--- src/rtl/keypad_scan_controller_pkg.sv ---
// keypad_scan_controller_pkg: shared FSM encoding, default geometry and width helper.
package keypad_scan_controller_pkg;

   typedef enum logic [1:0] {IDLE = 2'd0, SCAN = 2'd1, EVAL = 2'd2} state_e;

   localparam int ROWS_DEF = 4;
   localparam int COLS_DEF = 4;

   function automatic int code_width(input int n);
      return (n > 1) ? $clog2(n) : 1;
   endfunction

endpackage

--- src/rtl/keypad_scan_controller_tick.sv ---
// scan_tick_gen: free-running prescaler, one-clk tick on wrap, held at zero while disabled.
module scan_tick_gen #(
   parameter int TICK_BITS = 12
) (
   input  logic clk,
   input  logic rst_n,
   input  logic enable,
   output logic tick
);

   logic [TICK_BITS-1:0] cnt_q;

   always_ff @(posedge clk or negedge rst_n)
      if (!rst_n) cnt_q <= '0;
      else        cnt_q <= enable ? cnt_q + TICK_BITS'(1) : '0;

   assign tick = enable && (&cnt_q);

endmodule

--- src/rtl/keypad_scan_controller.sv ---
// keypad_scan_controller: row-sweeping keypad scanner with sweep debounce and valid/ack event port.
module keypad_scan_controller
   import keypad_scan_controller_pkg::*;
#(
   parameter  int ROWS      = ROWS_DEF,
   parameter  int COLS      = COLS_DEF,
   parameter  int TICK_BITS = 12,
   parameter  int DEBOUNCE  = 4,
   localparam int KW        = code_width(ROWS*COLS)
) (
   input  logic            clk,
   input  logic            rst_n,
   input  logic            enable,
   input  logic [COLS-1:0] col_n,
   output logic [ROWS-1:0] row_n,
   output logic [KW-1:0]   key_code,
   output logic            key_valid,
   input  logic            key_ack,
   output logic            key_overrun
);

   localparam int N  = ROWS*COLS;
   localparam int RW = code_width(ROWS);

   state_e          state_q, state_d;
   logic [COLS-1:0] col_s1_q, col_s2_q, col;
   logic [RW-1:0]   r_q, r_d;
   logic [N-1:0]    acc_q, acc_d;
   logic [KW-1:0]   cand_q, cand_d, code_q, code_d, hit_code;
   logic [3:0]      cnt_q, cnt_d;
   logic            rep_q, rep_d, valid_q, valid_d, ovr_q, ovr_d;
   logic [1:0]      hits;
   logic            tick, fire, last_row;

   assign col      = ~col_s2_q;
   assign last_row = r_q == RW'(ROWS-1);

   scan_tick_gen #(.TICK_BITS(TICK_BITS)) u_tick (
      .clk    (clk),
      .rst_n  (rst_n),
      .enable (enable && state_q == SCAN),
      .tick   (tick)
   );

   always_ff @(posedge clk or negedge rst_n)
      if (!rst_n) state_q <= IDLE;
      else        state_q <= state_d;

   always_comb
      state_d = !enable          ? IDLE :
                state_q == IDLE  ? SCAN :
                state_q == SCAN  ? ((tick && last_row) ? EVAL : SCAN) : SCAN;

   always_comb
      row_n = (state_q == SCAN) ? ~(ROWS'(1) << r_q) : '1;

   // hits saturates at 2: only none / one / many matters for classification
   always_comb begin
      hits     = 2'd0;
      hit_code = '0;
      for (int i = 0; i < N; i++)
         if (acc_q[i]) begin
            if (hits != 2'd2) hits = hits + 2'd1;
            hit_code = KW'(i);
         end
   end

   always_comb begin
      r_d    = r_q;
      acc_d  = acc_q;
      cand_d = cand_q;
      cnt_d  = cnt_q;
      rep_d  = rep_q;
      fire   = 1'b0;
      if (!enable) begin
         r_d   = '0;
         acc_d = '0;
         cnt_d = '0;
         rep_d = 1'b0;
      end else if (state_q == SCAN && tick) begin
         acc_d = acc_q | (N'(col) << (int'(r_q) * COLS));
         r_d   = last_row ? '0 : r_q + RW'(1);
      end else if (state_q == EVAL) begin
         acc_d  = '0;
         r_d    = '0;
         cnt_d  = (hits != 2'd1)      ? 4'd0 :
                  (hit_code != cand_q) ? 4'd1 :
                  (cnt_q == 4'(DEBOUNCE)) ? cnt_q : cnt_q + 4'd1;
         cand_d = (hits == 2'd1) ? hit_code : cand_q;
         fire   = hits == 2'd1 && cnt_d == 4'(DEBOUNCE) && !rep_q;
         rep_d  = (hits == 2'd0) ? 1'b0 : (rep_q || fire);
      end
      valid_d = fire || (valid_q && !key_ack);
      code_d  = (fire && (!valid_q || key_ack)) ? hit_code : code_q;
      ovr_d   = (valid_q && key_ack) ? 1'b0 : (ovr_q || (fire && valid_q));
   end

   always_ff @(posedge clk or negedge rst_n)
      if (!rst_n) begin
         col_s1_q <= '1;
         col_s2_q <= '1;
         r_q      <= '0;
         acc_q    <= '0;
         cand_q   <= '0;
         cnt_q    <= '0;
         rep_q    <= 1'b0;
         valid_q  <= 1'b0;
         code_q   <= '0;
         ovr_q    <= 1'b0;
      end else begin
         col_s1_q <= col_n;
         col_s2_q <= col_s1_q;
         r_q      <= r_d;
         acc_q    <= acc_d;
         cand_q   <= cand_d;
         cnt_q    <= cnt_d;
         rep_q    <= rep_d;
         valid_q  <= valid_d;
         code_q   <= code_d;
         ovr_q    <= ovr_d;
      end

   assign key_valid   = valid_q;
   assign key_code    = code_q;
   assign key_overrun = ovr_q;

endmodule

--- config.mk ---
export PLATFORM = asap7
export DESIGN_NAME = keypad_scan_controller
export DESIGN_NICKNAME = d
export VERILOG_FILES = /design/src/rtl/keypad_scan_controller_pkg.sv /design/src/rtl/keypad_scan_controller_tick.sv /design/src/rtl/keypad_scan_controller.sv
export SDC_FILE = /design/constraint.sdc
export NUM_CORES = 1
export LEC_CHECK = 0
export BUFFER_PORTS_ARGS = -buffer_cell BUFx2_ASAP7_75t_R
export CORE_UTILIZATION = 35
export CORNER = BC
export CTS_CLUSTER_DIAMETER = 15
export CTS_CLUSTER_SIZE = 30
export DETAILED_ROUTE_END_ITERATION = 12
export PLACE_DENSITY = 0.52
export SLEW_MARGIN = 20
export SYNTH_ARGS = -nofsm -noshare
export SYNTH_HDL_FRONTEND = slang
export SYNTH_HIERARCHICAL = 1
export SYNTH_MINIMUM_KEEP_SIZE = 0
export SYNTH_SLANG_ARGS = --single-unit
--- constraint.sdc ---
# times in ps, capacitances in fF
create_clock -name clk -period 480 [get_ports clk]
set_input_delay 96 -clock clk [delete_from_list [all_inputs] [get_ports clk]]
set_output_delay 96 -clock clk [all_outputs]
set_load 10 [all_outputs]
## After elaboration in Yosys (flattened, before gate mapping)

Cells that the tools add are included.

- Mux-type cells: 73
- Reduce and logical (&&, ||, !) cells: 22
- Eq/ne operators: 26
- Bitwise logic cells: 4
- $add $sub $neg: 18
- Shifts and indexed selects: 2

Operators with widths:

| operator | count |
|---|---|
| $mux W4 | 21 |
| $mux W2 | 38 |
| $mux W16 | 3 |
| $add A2 B1 Y2 const B | 16 |
| $ne A2 B2 Y1 const B | 16 |
| $or A16 B16 Y16 | 1 |
| $shl A4 B4 Y16 | 1 |
| $add A12 B1 Y12 const B | 1 |
| $mux W12 | 1 |
| $reduce_and A12 Y1 | 1 |
| $logic_and A1 B1 Y1 | 10 |
| $mux W1 | 10 |
| $eq A4 B3 Y1 const B | 2 |
| $not A4 Y4 | 2 |
| $add A4 B1 Y4 const B | 1 |
| $eq A2 B1 Y1 const B | 2 |
| $eq A2 B2 Y1 const B | 2 |
| $logic_not A2 Y1 | 2 |
| $logic_or A1 B1 Y1 | 4 |
| $ne A2 B1 Y1 const B | 2 |
| $ne A4 B4 Y1 | 1 |
| $reduce_and A4 Y1 | 1 |
| $shl A1 B2 Y4 const A | 1 |
| $logic_not A1 Y1 | 3 |
| 3 further kinds | 3 |

- Logic and storage cells: 157
- Output and inout port bits: 10
- Flip-flop bits (word level): 55
- Input port bits: 8

## Logic depth before layout (Yosys ltp)

Gate-level depths: netlist (run 1).

- Word-level depth: 57
- Depth in mapped cells: 14

## Cells and area by module

The synthesis (run 1) kept the hierarchy.

By module, submodules not included:

| module | area each (um^2) | instances | sequential area each (um^2) | cells each |
|---|---|---|---|---|
| keypad_scan_controller | 44.323 | 1 | 16.300 | 332 |
| scan_tick_gen | 8.281 | 1 | 4.549 | 50 |

## Worst setup path after synthesis (run 1)

No wires, ideal clock.

- Kind: register to register
- From: register acc_q[1]
- To: register cand_q[1]
- Path buffers: 3
- Required time: 465.3 ps
- Arrival: 336.6 ps
- Period minus slack after synthesis: 351.2 ps
- Slack: 128.8 ps
- Stages on the path, launching flop included: 15
- Path through: DFFASRHQNx1 BUFx6f AO21x1 OA211x2 OR3x1 OA22x2 BUFx6f AND3x1 OR4x1 AO21x1 OA211x2 OA211x2 BUFx6f NAND3x2 OA21x2

- Cells in the longest elaborated chain, start to end: 45

Ends and longest elaborated chain:

| item | RTL line | text |
|---|---|---|
| start: declaration | keypad_scan_controller.sv:28 | `logic [N-1:0] acc_q, acc_d;` |
| start signal: assignment | keypad_scan_controller.sv:103 | `acc_q <= '0;` |
| start signal: assignment | keypad_scan_controller.sv:114 | `acc_q <= acc_d;` |
| $mux W2 (*) | keypad_scan_controller.sv:62 | `if (acc_q[i]) begin` |
| $add A2 B1 Y2 / $ne A2 B2 Y1 (equally long branches) | keypad_scan_controller.sv:63 | `if (hits != 2'd2) hits = hits + 2'd1;` |
| $mux W2 | keypad_scan_controller.sv:63 |  |
| $mux W2 (*) | keypad_scan_controller.sv:62 |  |
| $add A2 B1 Y2 / $ne A2 B2 Y1 (equally long branches) | keypad_scan_controller.sv:63 |  |
| $mux W2 | keypad_scan_controller.sv:63 |  |
| $mux W2 (*) | keypad_scan_controller.sv:62 |  |
| $add A2 B1 Y2 / $ne A2 B2 Y1 (equally long branches) | keypad_scan_controller.sv:63 |  |
| (+29 left out) | - |  |
| $add A2 B1 Y2 / $ne A2 B2 Y1 (equally long branches) | keypad_scan_controller.sv:63 |  |
| $mux W2 | keypad_scan_controller.sv:63 |  |
| $mux W2 (*) | keypad_scan_controller.sv:62 |  |
| $add A2 B1 Y2 / $ne A2 B2 Y1 (equally long branches) | keypad_scan_controller.sv:63 |  |
| $mux W2 | keypad_scan_controller.sv:63 |  |
| $mux W2 (*) | keypad_scan_controller.sv:62 |  |
| $eq A2 B1 Y1 (*) | keypad_scan_controller.sv:89 | `cand_d = (hits == 2'd1) ? hit_code : cand_q;` |
| $reduce_and A4 Y1 (no line) (*) | - |  |
| end signal: assignment | keypad_scan_controller.sv:115 | `cand_q <= cand_d;` |
| end: declaration | keypad_scan_controller.sv:29 | `logic [KW-1:0] cand_q, cand_d, code_q, code_d, hit_code;` |

Every way passes the cells marked *; elsewhere a longest branch is shown, timed or not.
A chain may end at the register's enable or synchronous reset.

## Final worst setup path (run 1)

- From: register acc_q[1]
- To: register ovr_q (netlist: key_overrun)

- Cells in the longest elaborated chain, start to end: 54

Ends and longest elaborated chain:

| item | RTL line | text |
|---|---|---|
| $mux W2 | keypad_scan_controller.sv:62 |  |
| $add A2 B1 Y2 / $ne A2 B2 Y1 (equally long branches) | keypad_scan_controller.sv:63 |  |
| $mux W2 | keypad_scan_controller.sv:63 |  |
| $mux W2 | keypad_scan_controller.sv:62 |  |
| $add A2 B1 Y2 / $ne A2 B2 Y1 (equally long branches) | keypad_scan_controller.sv:63 |  |
| $mux W2 | keypad_scan_controller.sv:63 |  |
| $mux W2 | keypad_scan_controller.sv:62 |  |
| $add A2 B1 Y2 / $ne A2 B2 Y1 (equally long branches) | keypad_scan_controller.sv:63 |  |
| (+38 left out) | - |  |
| $logic_and A1 B1 Y1 (*) (2 in series) | keypad_scan_controller.sv:90 | `fire = hits == 2'd1 && cnt_d == 4'(DEBOUNCE) && !rep_q;` |
| $mux W1 (*) | keypad_scan_controller.sv:83 | `end else if (state_q == EVAL) begin` |
| $mux W1 (*) | keypad_scan_controller.sv:80 | `end else if (state_q == SCAN && tick) begin` |
| $mux W1 (*) | keypad_scan_controller.sv:75 | `if (!enable) begin` |
| $logic_and A1 B1 Y1 (*) | keypad_scan_controller.sv:95 | `ovr_d = (valid_q && key_ack) ? 1'b0 : (ovr_q \|\| (fire && valid_q));` |
| $logic_or A1 B1 Y1 (*) | keypad_scan_controller.sv:95 |  |
| $mux W1 (*) | keypad_scan_controller.sv:95 |  |
| via ovr_d | keypad_scan_controller.sv:31 | `logic rep_q, rep_d, valid_q, valid_d, ovr_q, ovr_d;` |
| end signal: assignment | keypad_scan_controller.sv:120 | `ovr_q <= ovr_d;` |
| end: declaration | keypad_scan_controller.sv:31 |  |

Mark *: on every way through the listed nets, which the timed path passes. The rest lies on a longest branch.

==> run metrics, run 1 <==
Max Fanout on Critical Path=13; fraction of layout cells with a size suffix above 1=0.2864; largest family of logic cells by synthesized area=simple AND/OR/NAND/NOR gates; Slew HR=0.3765; worst r2r src=acc_q[1]; reg2reg path depth=11; worst reg2reg path endpoint=key_overrun; DR vias/cell=approximately 6.7; H-tree depth=2; post-CTS setup repair buffer count=0; Hold WS=between 30 and 40 ps; cell area power density=between 3000 and 4000 nW/um^2; DP Wirelength=707.1 um; Setup Skew=approximately 3.9 ps; Post-synth ARST share=1.000; max-cap viol count=0; outcome=finished, final reports clean; drt drc=0; Final setup viols=0; CP cell instances=XOR2x2 -> OA211x2 -> OR3x1 -> OA22x2 -> AO21x1 -> AND4x1 -> AO211x2 -> AO221x1 -> OAI21x1 -> AND5x1 -> OA21x2; Startpoint Class=flip-flop; Placed Instance Area=around 57 um^2; Crit path max-delay family=compound AO/OA/AOI/OAI gates; crit path kind=flip-flop to flip-flop; Sink Count=55; largest area contributor in the netlist=DFFASRHQNx1; clk slew on worst S/H paths=22 ps; num rows=45; vias in the first global route=3172; Final min period=401.2 ps; WP data required=approximately 510 ps; WHS Path Cells=1; Top FF cell, synth=DFFASRHQNx1; Total Routing Usage GR=0.05756; Final Cycle Share=0.8359; routed length on M4=54 um; die height=14.26 um; Hold Fails Final Rpt=0; Worst VDD drop=between 1.5 and 2 mV; Worst setup EP type=flip-flop; CTS root buf=BUFx4; Worst-Skew Late Latency=around 45 ps; Nets=~450; setup_tns=0 ps; max frequency=between 2000 and 2500 MHz; Syn Area/Cell=between 0.1 and 0.15 um^2; vias=3544; Syn Inst Count=about 380; GRT Residual Overflow=0; most common cell in the synthesized netlist=DFFASRHQNx1; HP Class=flip-flop to flip-flop; Die ar.=203.3 um^2; RSZ-0062 raised after global routing=false; Worst path max stage delay=between 70 and 80 ps; first-iteration detailed-routing DRC count=roughly 170; IO Pins=18; first-pass GRT wire length=between 1500 and 2000 um; per-cell routed wire length=roughly 1.8 um; M3 routed WL=between 400 and 500 um; Worst Max-Slew Pin Slew=approximately 200 ps; Fillers=~730; DRT Pass-1 Iters=4; M2 Wirelength=about 420 um; commonest cells in the netlist=DFFASRHQNx1, INVx1, AND2x2; Final Max Tran Viols=0; Initial Util=0.3548; Ys Warns=33; number of routed nets with antenna violations=0; GP Congestion=~0.53; register area=about 21 um^2; # port buffers=17; Mapped Area=approximately 53 um^2; R2R setup slack=between 70 and 80 ps; core region area=between 100 and 150 um^2; multi-input logic area=between 20 and 30 um^2; Synth top area share=0.3963; routed wire length=933 um; post-synth cell types=44; post-synthesis compound-gate area fraction=0.1968; Hold Buf Count CTS=0; FF+latch count, synth=55; critical path buffer and inverter count=0; XOR/XNOR Fraction of Synth Area=0.03354; CTS max path bufs=2; final instance area=57.81 um^2; n_diodes=0; fin util=0.3899; Worst path slowest cell=DFFASRHQNx1; CP Launch Point=acc_q[1]; area share of fa/ha/maj cells after synthesis=0.007483; CTS tree=built; hold path start=col_s1_q[1]; simple-gate portion of the synthesized area=0.2891; post_cts resized=0; ranking of synthesized cells by area=DFFASRHQNx1, AND2x2, AND3x1, AO21x1, INVx1; Layout area overhead=9.894%; sequential area share after synthesis=0.3963; Worst Hold End=col_s2_q[1]; total CTS buffers=5; die width=~14 um; largest net degree at the start of global routing=56; top sig layer=M5; Worst EP arrival=roughly 430 ps; Leak Pwr=~0.033 uW
==> cells by family (layout without fill, tap and decap cells) <==
group	count (synthesis)	count (layout)
XOR/XNOR	11	11
AND/OR/NAND/NOR	155	155
flip-flops	55	55
other	2	55
AO/OA/AOI/OAI	90	90
adder cells (fa/ha/maj)	3	3
buffers and inverters	66	71
==> per-layer routing <==
layer  vias up  global-route usage
M7           -                   0
M6           0                   0
M5           0             0.01156
M4           8             0.01683
M3         133              0.1076
M2        2014              0.1452
M1        1389                   -
==> report_power, final <==
| part | switching [uW] | total [uW] | internal, uW |
|---|---|---|---|
| Combinational | 12.1 | 15.2 | 2.99 |
| Sequential | 1.80 | 108 | 106 |
| Clock | 54.6 | 99.8 | 45.3 |
| Total | 68.5 | 223 | 155 |
==> worst max-delay path by stage <==
stage | end | slack (ps) | cells after the start
after CTS | key_overrun | 79 | 11
after global routing | key_overrun | 66 | 11
final | key_overrun | 79 | 11
after global placement | key_overrun | 85 | 11
after detailed placement | key_overrun | 81 | 11
after floorplan | cand_q[1] | 129 | 14
==> area by class of cell <==
| type | instances | share of cell area |
|---|---|---|
| sequential | 55 | 0.3607 |
| multi-input combinational | 259 | 0.4794 |
| tap | 90 | 0.04540 |
| clock inverter | 1 | 0.001513 |
| inverter | 46 | 0.03506 |
| clock buffer | 7 | 0.01488 |
| tie | 55 | 0.04161 |
| timing repair buffer | 17 | 0.02144 |
==> sequential cells by signal, summed over array words and instances, names as in the netlist, 2 cells and up <==
name,flops
state_q,2
cnt_q,4
r_q,2
u_tick/cnt_q,12
col_s1_q,4
cand_q,4
key_code,4
col_s2_q,4
acc_q,16
==> cells in the final DEF, fill, tap and decap left out, types with 3 or more instances in the layout <==
cell          n
AND5x1        3
AO31x2        3
AO21x1       34
BUFx2        17
AOI21x1       8
NAND3x1       5
OA211x2       9
OR3x1         7
OR5x1         3
OAI21x1       8
INVx1        45
BUFx4         5
OA21x2       13
AND4x1       15
NAND2x1      20
OR4x1         7
AO221x1       5
TIEHIx1      55
XOR2x2        9
DFFASRHQNx1  55
AND4x2        5
MAJx2         3
NOR2x1        4
AND3x1       34
AND2x2       41
==> metrics by stage <==
step | worst slack [ps] | instances | power [uW]
6_report | 78.76 | 530 | 223.2
5_1_grt | 66.47 | 530 | 231.8
4_1_cts | 78.50 | 530 | 226.0
3_5_place_dp | 80.63 | 522 | 127.0
3_3_place_gp | 84.63 | 522 | 126.9
2_1_floorplan | 128.8 | 435 | 121.1
Note: power is estimated with default switching activity, not from simulation.
==> run 2: changes to the inputs <==
- ABC_AREA: unset -> 1
- clock period: 480 -> 370 ps (I/O delays scaled with it)
==> run 2 against run 1 <==
Die area increased by 0.34%. Critical endpoint is now key_code[3]. Clock-buffer cell count unchanged. Non-clock buffer count is 33 higher. Utilization grew 3.0 points. Cell area up 7.6%. Sequential cell count did not move. Setup slack got worse by 79 ps. Highest routed layer unchanged. Largest cell class unchanged.
==> run metrics, run 2 <==
end point of the critical path=key_code[3]; outcome=finished, final reports clean; clk slew on worst S/H paths=21 ps; Mapped Area=roughly 53 um^2; Final setup viols=0; GRT Residual Overflow=0; CTS max path bufs=2; worst reg2reg path endpoint=key_code[3]; Synth top area share=0.3948; n_diodes=0; die width=14.28 um; M2 Wirelength=about 400 um; Syn Area/Cell=around 0.14 um^2; CTS root buf=BUFx4; CTS tree=built; post-synth cell types=33; commonest non-fill, non-tap cell in the layout=INVx1; Setup Skew=3.611 ps; most common cell in the synthesized netlist=INVx1; Slew HR=0.5428; drt drc=0; register area=20.85 um^2; Startpoint Class=flip-flop; FF+latch count, synth=55; RSZ-0062 raised after global routing=true; core region area=between 100 and 150 um^2; number of routed nets with antenna violations=0; Fillers=approximately 800; routed wire length=roughly 900 um; die height=~14 um; commonest cells in the netlist=INVx1, DFFASRHQNx1, NOR2x1; Sink Count=55; Post-synth ARST share=1.000; Worst setup EP type=flip-flop; max frequency=around 2700 MHz; fin util=0.4196; Layout area overhead=17.81%; Worst-Skew Late Latency=~46 ps; largest area contributor in the netlist=DFFASRHQNx1; max-cap viol count=0; routed length on M4=roughly 34 um; vias in the first global route=3226; Top FF cell, synth=DFFASRHQNx1; ranking of synthesized cells by area=DFFASRHQNx1, OAI21x1, NOR2x1, INVx1, AOI21x1; fraction of layout cells with a size suffix above 1=0.2825; largest net degree at the start of global routing=38; reg2reg path depth=20; Max Fanout on Critical Path=6; Worst EP arrival=between 400 and 500 ps; largest registers=acc_q (16), u_tick/cnt_q (12); vias=3458; DP Wirelength=672 um; Final min period=approximately 370 ps; WP data required=between 400 and 500 ps; most flop-heavy register=acc_q; total CTS buffers=5; per-cell routed wire length=between 1.5 and 2 um; Ys Warns=33; worst r2r src=acc_q[0]; Die ar.=just over 200 um^2; H-tree depth=2; Hold Fails Final Rpt=0; DRT Pass-1 Iters=2; max reg flops=16; Inst Count DP=around 540; IO Pins=18; Final Cycle Share=0.9999; Initial Util=0.3561; R2R setup slack=0.03 ps; Total Routing Usage GR=0.05624; DR vias/cell=between 6 and 7; crit path kind=flip-flop to flip-flop; most frequent cells in the layout=INVx1, DFFASRHQNx1, TIEHIx1; cell area power density=5085 nW/um^2; Nets=between 400 and 500; first-pass GRT wire length=roughly 1500 um; Final Max Tran Viols=0; CP Launch Point=acc_q[0]; Syn Inst Count=385; Hold Buf Count CTS=0; Worst Max-Slew Pin Slew=~150 ps; # port buffers=17; sequential area share after synthesis=0.3948; Leak Pwr=approximately 0.035 uW; Post-Layout Cell Count=575; Worst VDD drop=a little over 2 mV; M3 routed WL=~450 um; HP Class=primary input to flip-flop; multi-input logic area=27.99 um^2; num rows=between 40 and 50; first-iteration detailed-routing DRC count=36; GP Congestion=approximately 0.53
==> run 2: cell count changes in the layout (fill, tap and decap cells not counted), sizes merged, moves of 8 or more <==
cell,before,now
NAND2,20,32
AND2,42,16
OR3,10,2
OAI21,8,29
BUF,24,57
NOR2,4,43
AO21,34,17
AOI21,8,19
OA211,9,0
AND3,35,22
INV,47,66
AND4,20,8
==> run 2: cell families (layout without fill, tap and decap cells) <==
logic type             after synthesis  count (layout)  share of synthesized area
XOR/XNOR                             6               6                    0.01822
flip-flops                          55              55                     0.3948
AO/OA/AOI/OAI                       94              94                     0.1993
other                                2              55                   0.001657
buffers and inverters               76             123                    0.07841
AND/OR/NAND/NOR                    152             152                     0.3076
==> run 2: worst max-delay path, cell delays in order (launching register included) <==
cell         delay [ps]
DFFASRHQNx1          47
BUFx3                19
NAND2x2              11
NOR3x1               17
INVx3                12
OAI21x1              21
NOR2x2               15
OAI21x1              14
AOI21x1              18
AOI21x1              18
NAND3x2              16
BUFx3                19
NOR2x2               10
OAI22x1              15
NOR2x2               17
AOI21x1              17
NOR2x2               18
NAND3x2              22
INVx4                 9
NAND2x2              13
OAI21x1               9
==> run 2: how the worst min path moves through the flow <==
stage	slack, ps	end	depth (start not counted)	from
3_5_place_dp	31	col_s2_q[2]	1	col_s1_q[2]
5_1_grt	22	col_s1_q[0]	1	col_n[0]
4_1_cts	24	col_s1_q[0]	1	col_n[0]
6_report	26	col_s1_q[1]	1	col_n[1]
2_1_floorplan	31	col_s2_q[0]	1	col_s1_q[0]
3_3_place_gp	31	col_s2_q[0]	1	col_s1_q[0]
==> run 2: routing by layer <==
layer | up-vias | part of all wire | global-route usage
M1 | 1388 | - | -
M5 | 0 | 0.012 | 0.01176
M2 | 1989 | 0.44 | 0.1297
M6 | 0 | 0 | 0
M4 | 10 | 0.038 | 0.01759
M7 | - | 0 | 0
M3 | 71 | 0.51 | 0.1138
==> run 2: repair_timing <==
item / in CTS / in global routing
setup buffers: 16 / 8
pin swaps: 16 / 18
gates resized for setup: 2 / 2
setup endpoints to repair: 9 / 14
gates cloned: 0 / 0
==> run 2: final cells by class <==
type / instances / area share
clock buffer: 7 / 0.01476
clock inverter: 1 / 0.001172
inverter: 65 / 0.04804
multi-input combinational: 252 / 0.4500
sequential: 55 / 0.3351
tap: 90 / 0.04218
tie: 55 / 0.03867
timing repair buffer: 50 / 0.07007
==> run 2: stage by stage <==
| step | setup WS, ps | hold slack (ps) | area [um^2] | TNS [ps] | power (uW) |
|---|---|---|---|---|---|
| floorplan | 9.893 | 30.83 | 55.13 | 0 | 173.5 |
| global placement | -3.076 | 31.11 | 58.63 | -12.22 | 182.9 |
| detailed placement | -7.475 | 31.19 | 58.63 | -34.90 | 183.0 |
| CTS | -0.3332 | 23.93 | 61.38 | -1.026 | 320.4 |
| global route | -16.25 | 22.33 | 62.21 | -191.4 | 329.4 |
| finish | 0.03178 | 25.59 | 62.21 | 0 | 316.4 |
==> run 2: where the power goes <==
| part | internal [uW] | switching (uW) |
|---|---|---|
| Sequential | 137 | 2.77 |
| Clock | 64.5 | 70.8 |
| Combinational | 13.2 | 28.4 |
==> run 3: changes to the inputs <==
- SYNTH_HIERARCHICAL: 1 -> unset
- SYNTH_MINIMUM_KEEP_SIZE: 0 -> unset
==> run 3 against run 2 <==
Non-clock buffer count shrank 12. Utilization shrank 0.64 points. Die area shrank 3.2%. Critical endpoint is now rep_q. Highest routed layer unchanged.
==> run metrics, run 3 <==
Hold Buf Count CTS=0; RSZ-0062 raised after global routing=true; vias=~3300; Worst setup EP type=flip-flop; Mapped Area=50.87 um^2; CP cell instances=NAND2x2 -> NOR2x2 -> NAND2x2 -> NAND2x2 -> NAND2x2 -> OAI21x1 -> XOR2x2 -> OAI21x1 -> NOR2x2 -> AOI21x1 -> INVx3 -> NAND3x1 -> OAI21x1 -> AOI21x1 -> BUFx3 -> BUFx3 -> AOI21x1 -> OA21x2; Final min period=362.4 ps; Hold WS=approximately 25 ps; Initial Util=0.3572; Worst VDD drop=2.020 mV; Worst-Skew Late Latency=46 ps; Post-synth ARST share=1.000; DR vias/cell=between 6 and 7; die height=about 14 um; n_diodes=0; IO Pins=18; number of routed nets with antenna violations=0; DRT Pass-1 Iters=2; num rows=44; Worst Max-Slew Pin Slew=131.0 ps; worst r2r src=acc_q[3]; H-tree depth=2; commonest cells in the netlist=INVx1, DFFASRHQNx1, AO21x1; Worst EP arrival=between 400 and 500 ps; cell area power density=around 4800 nW/um^2; Worst path max stage delay=64 ps; HP Class=primary input to flip-flop; Placed Instance Area=approximately 57 um^2; Max Fanout on Critical Path=6; crit path kind=flip-flop to flip-flop; Most common cell on crit path=NAND2x2; die width=14.06 um; Final Cycle Share=0.9794; GP Congestion=approximately 0.52; vias in the first global route=approximately 3100; post-synth cell types=31; Sink Count=between 50 and 60; Ys Warns=1; Fillers=between 700 and 800; Hold Fails Final Rpt=0; clk slew on worst S/H paths=between 20 and 25 ps; most common cell in the synthesized netlist=INVx1; GR Util M4=0.01882; Syn Area/Cell=roughly 0.13 um^2; CTS tree=built; final setup margin=around 7.6 ps; Startpoint Class=flip-flop; first-iteration detailed-routing DRC count=slightly below 100; CP Depth=18; routed wire length=about 860 um; reg2reg path depth=18; grt peak-use layer=M2; Top FF cell, synth=DFFASRHQNx1; critical path buffer and inverter count=3; DP Wirelength=roughly 660 um; most flop-heavy register=acc_q; CTS max path bufs=2; Die ar.=197.5 um^2; commonest non-fill, non-tap cell in the layout=INVx1; Slew HR=0.5905; largest registers=acc_q (16), u_tick.cnt_q (12); R2R setup slack=roughly 7.6 ps; outcome=finished, final reports clean; Leak Pwr=0.03286 uW; Setup Skew=roughly 4.6 ps; max reg flops=16; fraction of layout cells with a size suffix above 1=0.2115; Crit path max-delay family=compound AO/OA/AOI/OAI gates; grt M2 use=0.1389; Layout area overhead=15.68%; WP data required=approximately 410 ps; max frequency=approximately 2800 MHz; Total Routing Usage GR=0.05679; largest net degree at the start of global routing=34; worst reg2reg path endpoint=rep_q; GRT Residual Overflow=0; M3 usage=0.1091; CTS root buf=BUFx4; end point of the critical path=rep_q; FF+latch count, synth=55; drt drc=0; post-CTS setup repair buffer count=0; total CTS buffers=5; sequential area share after synthesis=0.4099; Worst path slowest cell=DFFASRHQNx1; max-cap viol count=0; post_cts resized=0; per-cell routed wire length=~1.5 um; # port buffers=17; Final Max Tran Viols=0; ranking of synthesized cells by area=DFFASRHQNx1, AO21x1, INVx1, OAI21x1, NAND2x1; CP Launch Point=acc_q[3]; largest area contributor in the netlist=DFFASRHQNx1; most frequent cells in the layout=INVx1, DFFASRHQNx1, TIEHIx1; hold path start=col_n[3]; total chip power=about 280 uW; final instance area=around 60 um^2; Synth top area share=0.4099; Nets=around 480; Syn Inst Count=380; Final setup viols=0; Placement Setup Slack=slightly above 3 ps; core region area=142.4 um^2; first-pass GRT wire length=1442 um
[run 3: worst min-delay path by stage]
| stage | cells past startpoint | slack, ps | to |
|---|---|---|---|
| global route | 1 | 22 | col_s1_q[3] |
| detailed placement | 1 | 31 | col_s2_q[0] |
| CTS | 1 | 23 | col_s1_q[1] |
| global placement | 1 | 31 | col_s2_q[2] |
| finish | 1 | 25 | col_s1_q[3] |
| floorplan | 1 | 31 | col_s2_q[0] |
[run 3: cells by family (layout without fill, tap and decap cells)]
group / Yosys count / count (layout) / share of synthesized area
xor+xnor: 7 / 7 / 0.02207
flops: 55 / 55 / 0.4099
buf+inv: 85 / 119 / 0.08197
other cells: 1 / 55 / 0.0008598
simple gates: 118 / 118 / 0.2408
compound gates: 114 / 114 / 0.2445
[run 3: area by class of cell]
type / count / area [um^2] / share of cell area
Timing Repair Buffer: 38 / 3.135 / 0.05327
Clock inverter: 2 / 0.1750 / 0.002973
Multi-Input combinational cell: 239 / 25.81 / 0.4386
Sequential cell: 55 / 20.85 / 0.3543
Tap cell: 88 / 2.566 / 0.04361
Inverter: 73 / 3.222 / 0.05476
Clock buffer: 6 / 0.6853 / 0.01165
Tie cell: 55 / 2.406 / 0.04088
[run 3: worst reg2reg max path, delay by kind of cell, from the launching register on]
kind	cells	stage delay [ps]
compound gates	7	120
xor+xnor	1	24
buf+inv	3	48
flops	1	64
simple gates	7	105
[run 3: through the flow]
step | setup TNS, ps | std cells | util
CTS | 0 | 542 | 0.4042
floorplan | 0 | 434 | -
finish | 0 | 556 | 0.4132
detailed placement | 0 | 534 | 0.3981
global placement | 0 | 534 | 0.3981
global route | -31.90 | 556 | 0.4132
[run 3: where the power goes]
part | internal (uW) | switching (uW)
registers | 136 | 1.82
logic | 5.34 | 17.4
clock network | 48.6 | 73.8
[run 3: routing by layer]
| metal | wire [um] | vias up |
|---|---|---|
| M7 | 0 | - |
| M6 | 0 | 0 |
| M5 | 9 | 0 |
| M4 | 41 | 5 |
| M3 | 406 | 77 |
| M2 | 398 | 1895 |
| M1 | - | 1361 |
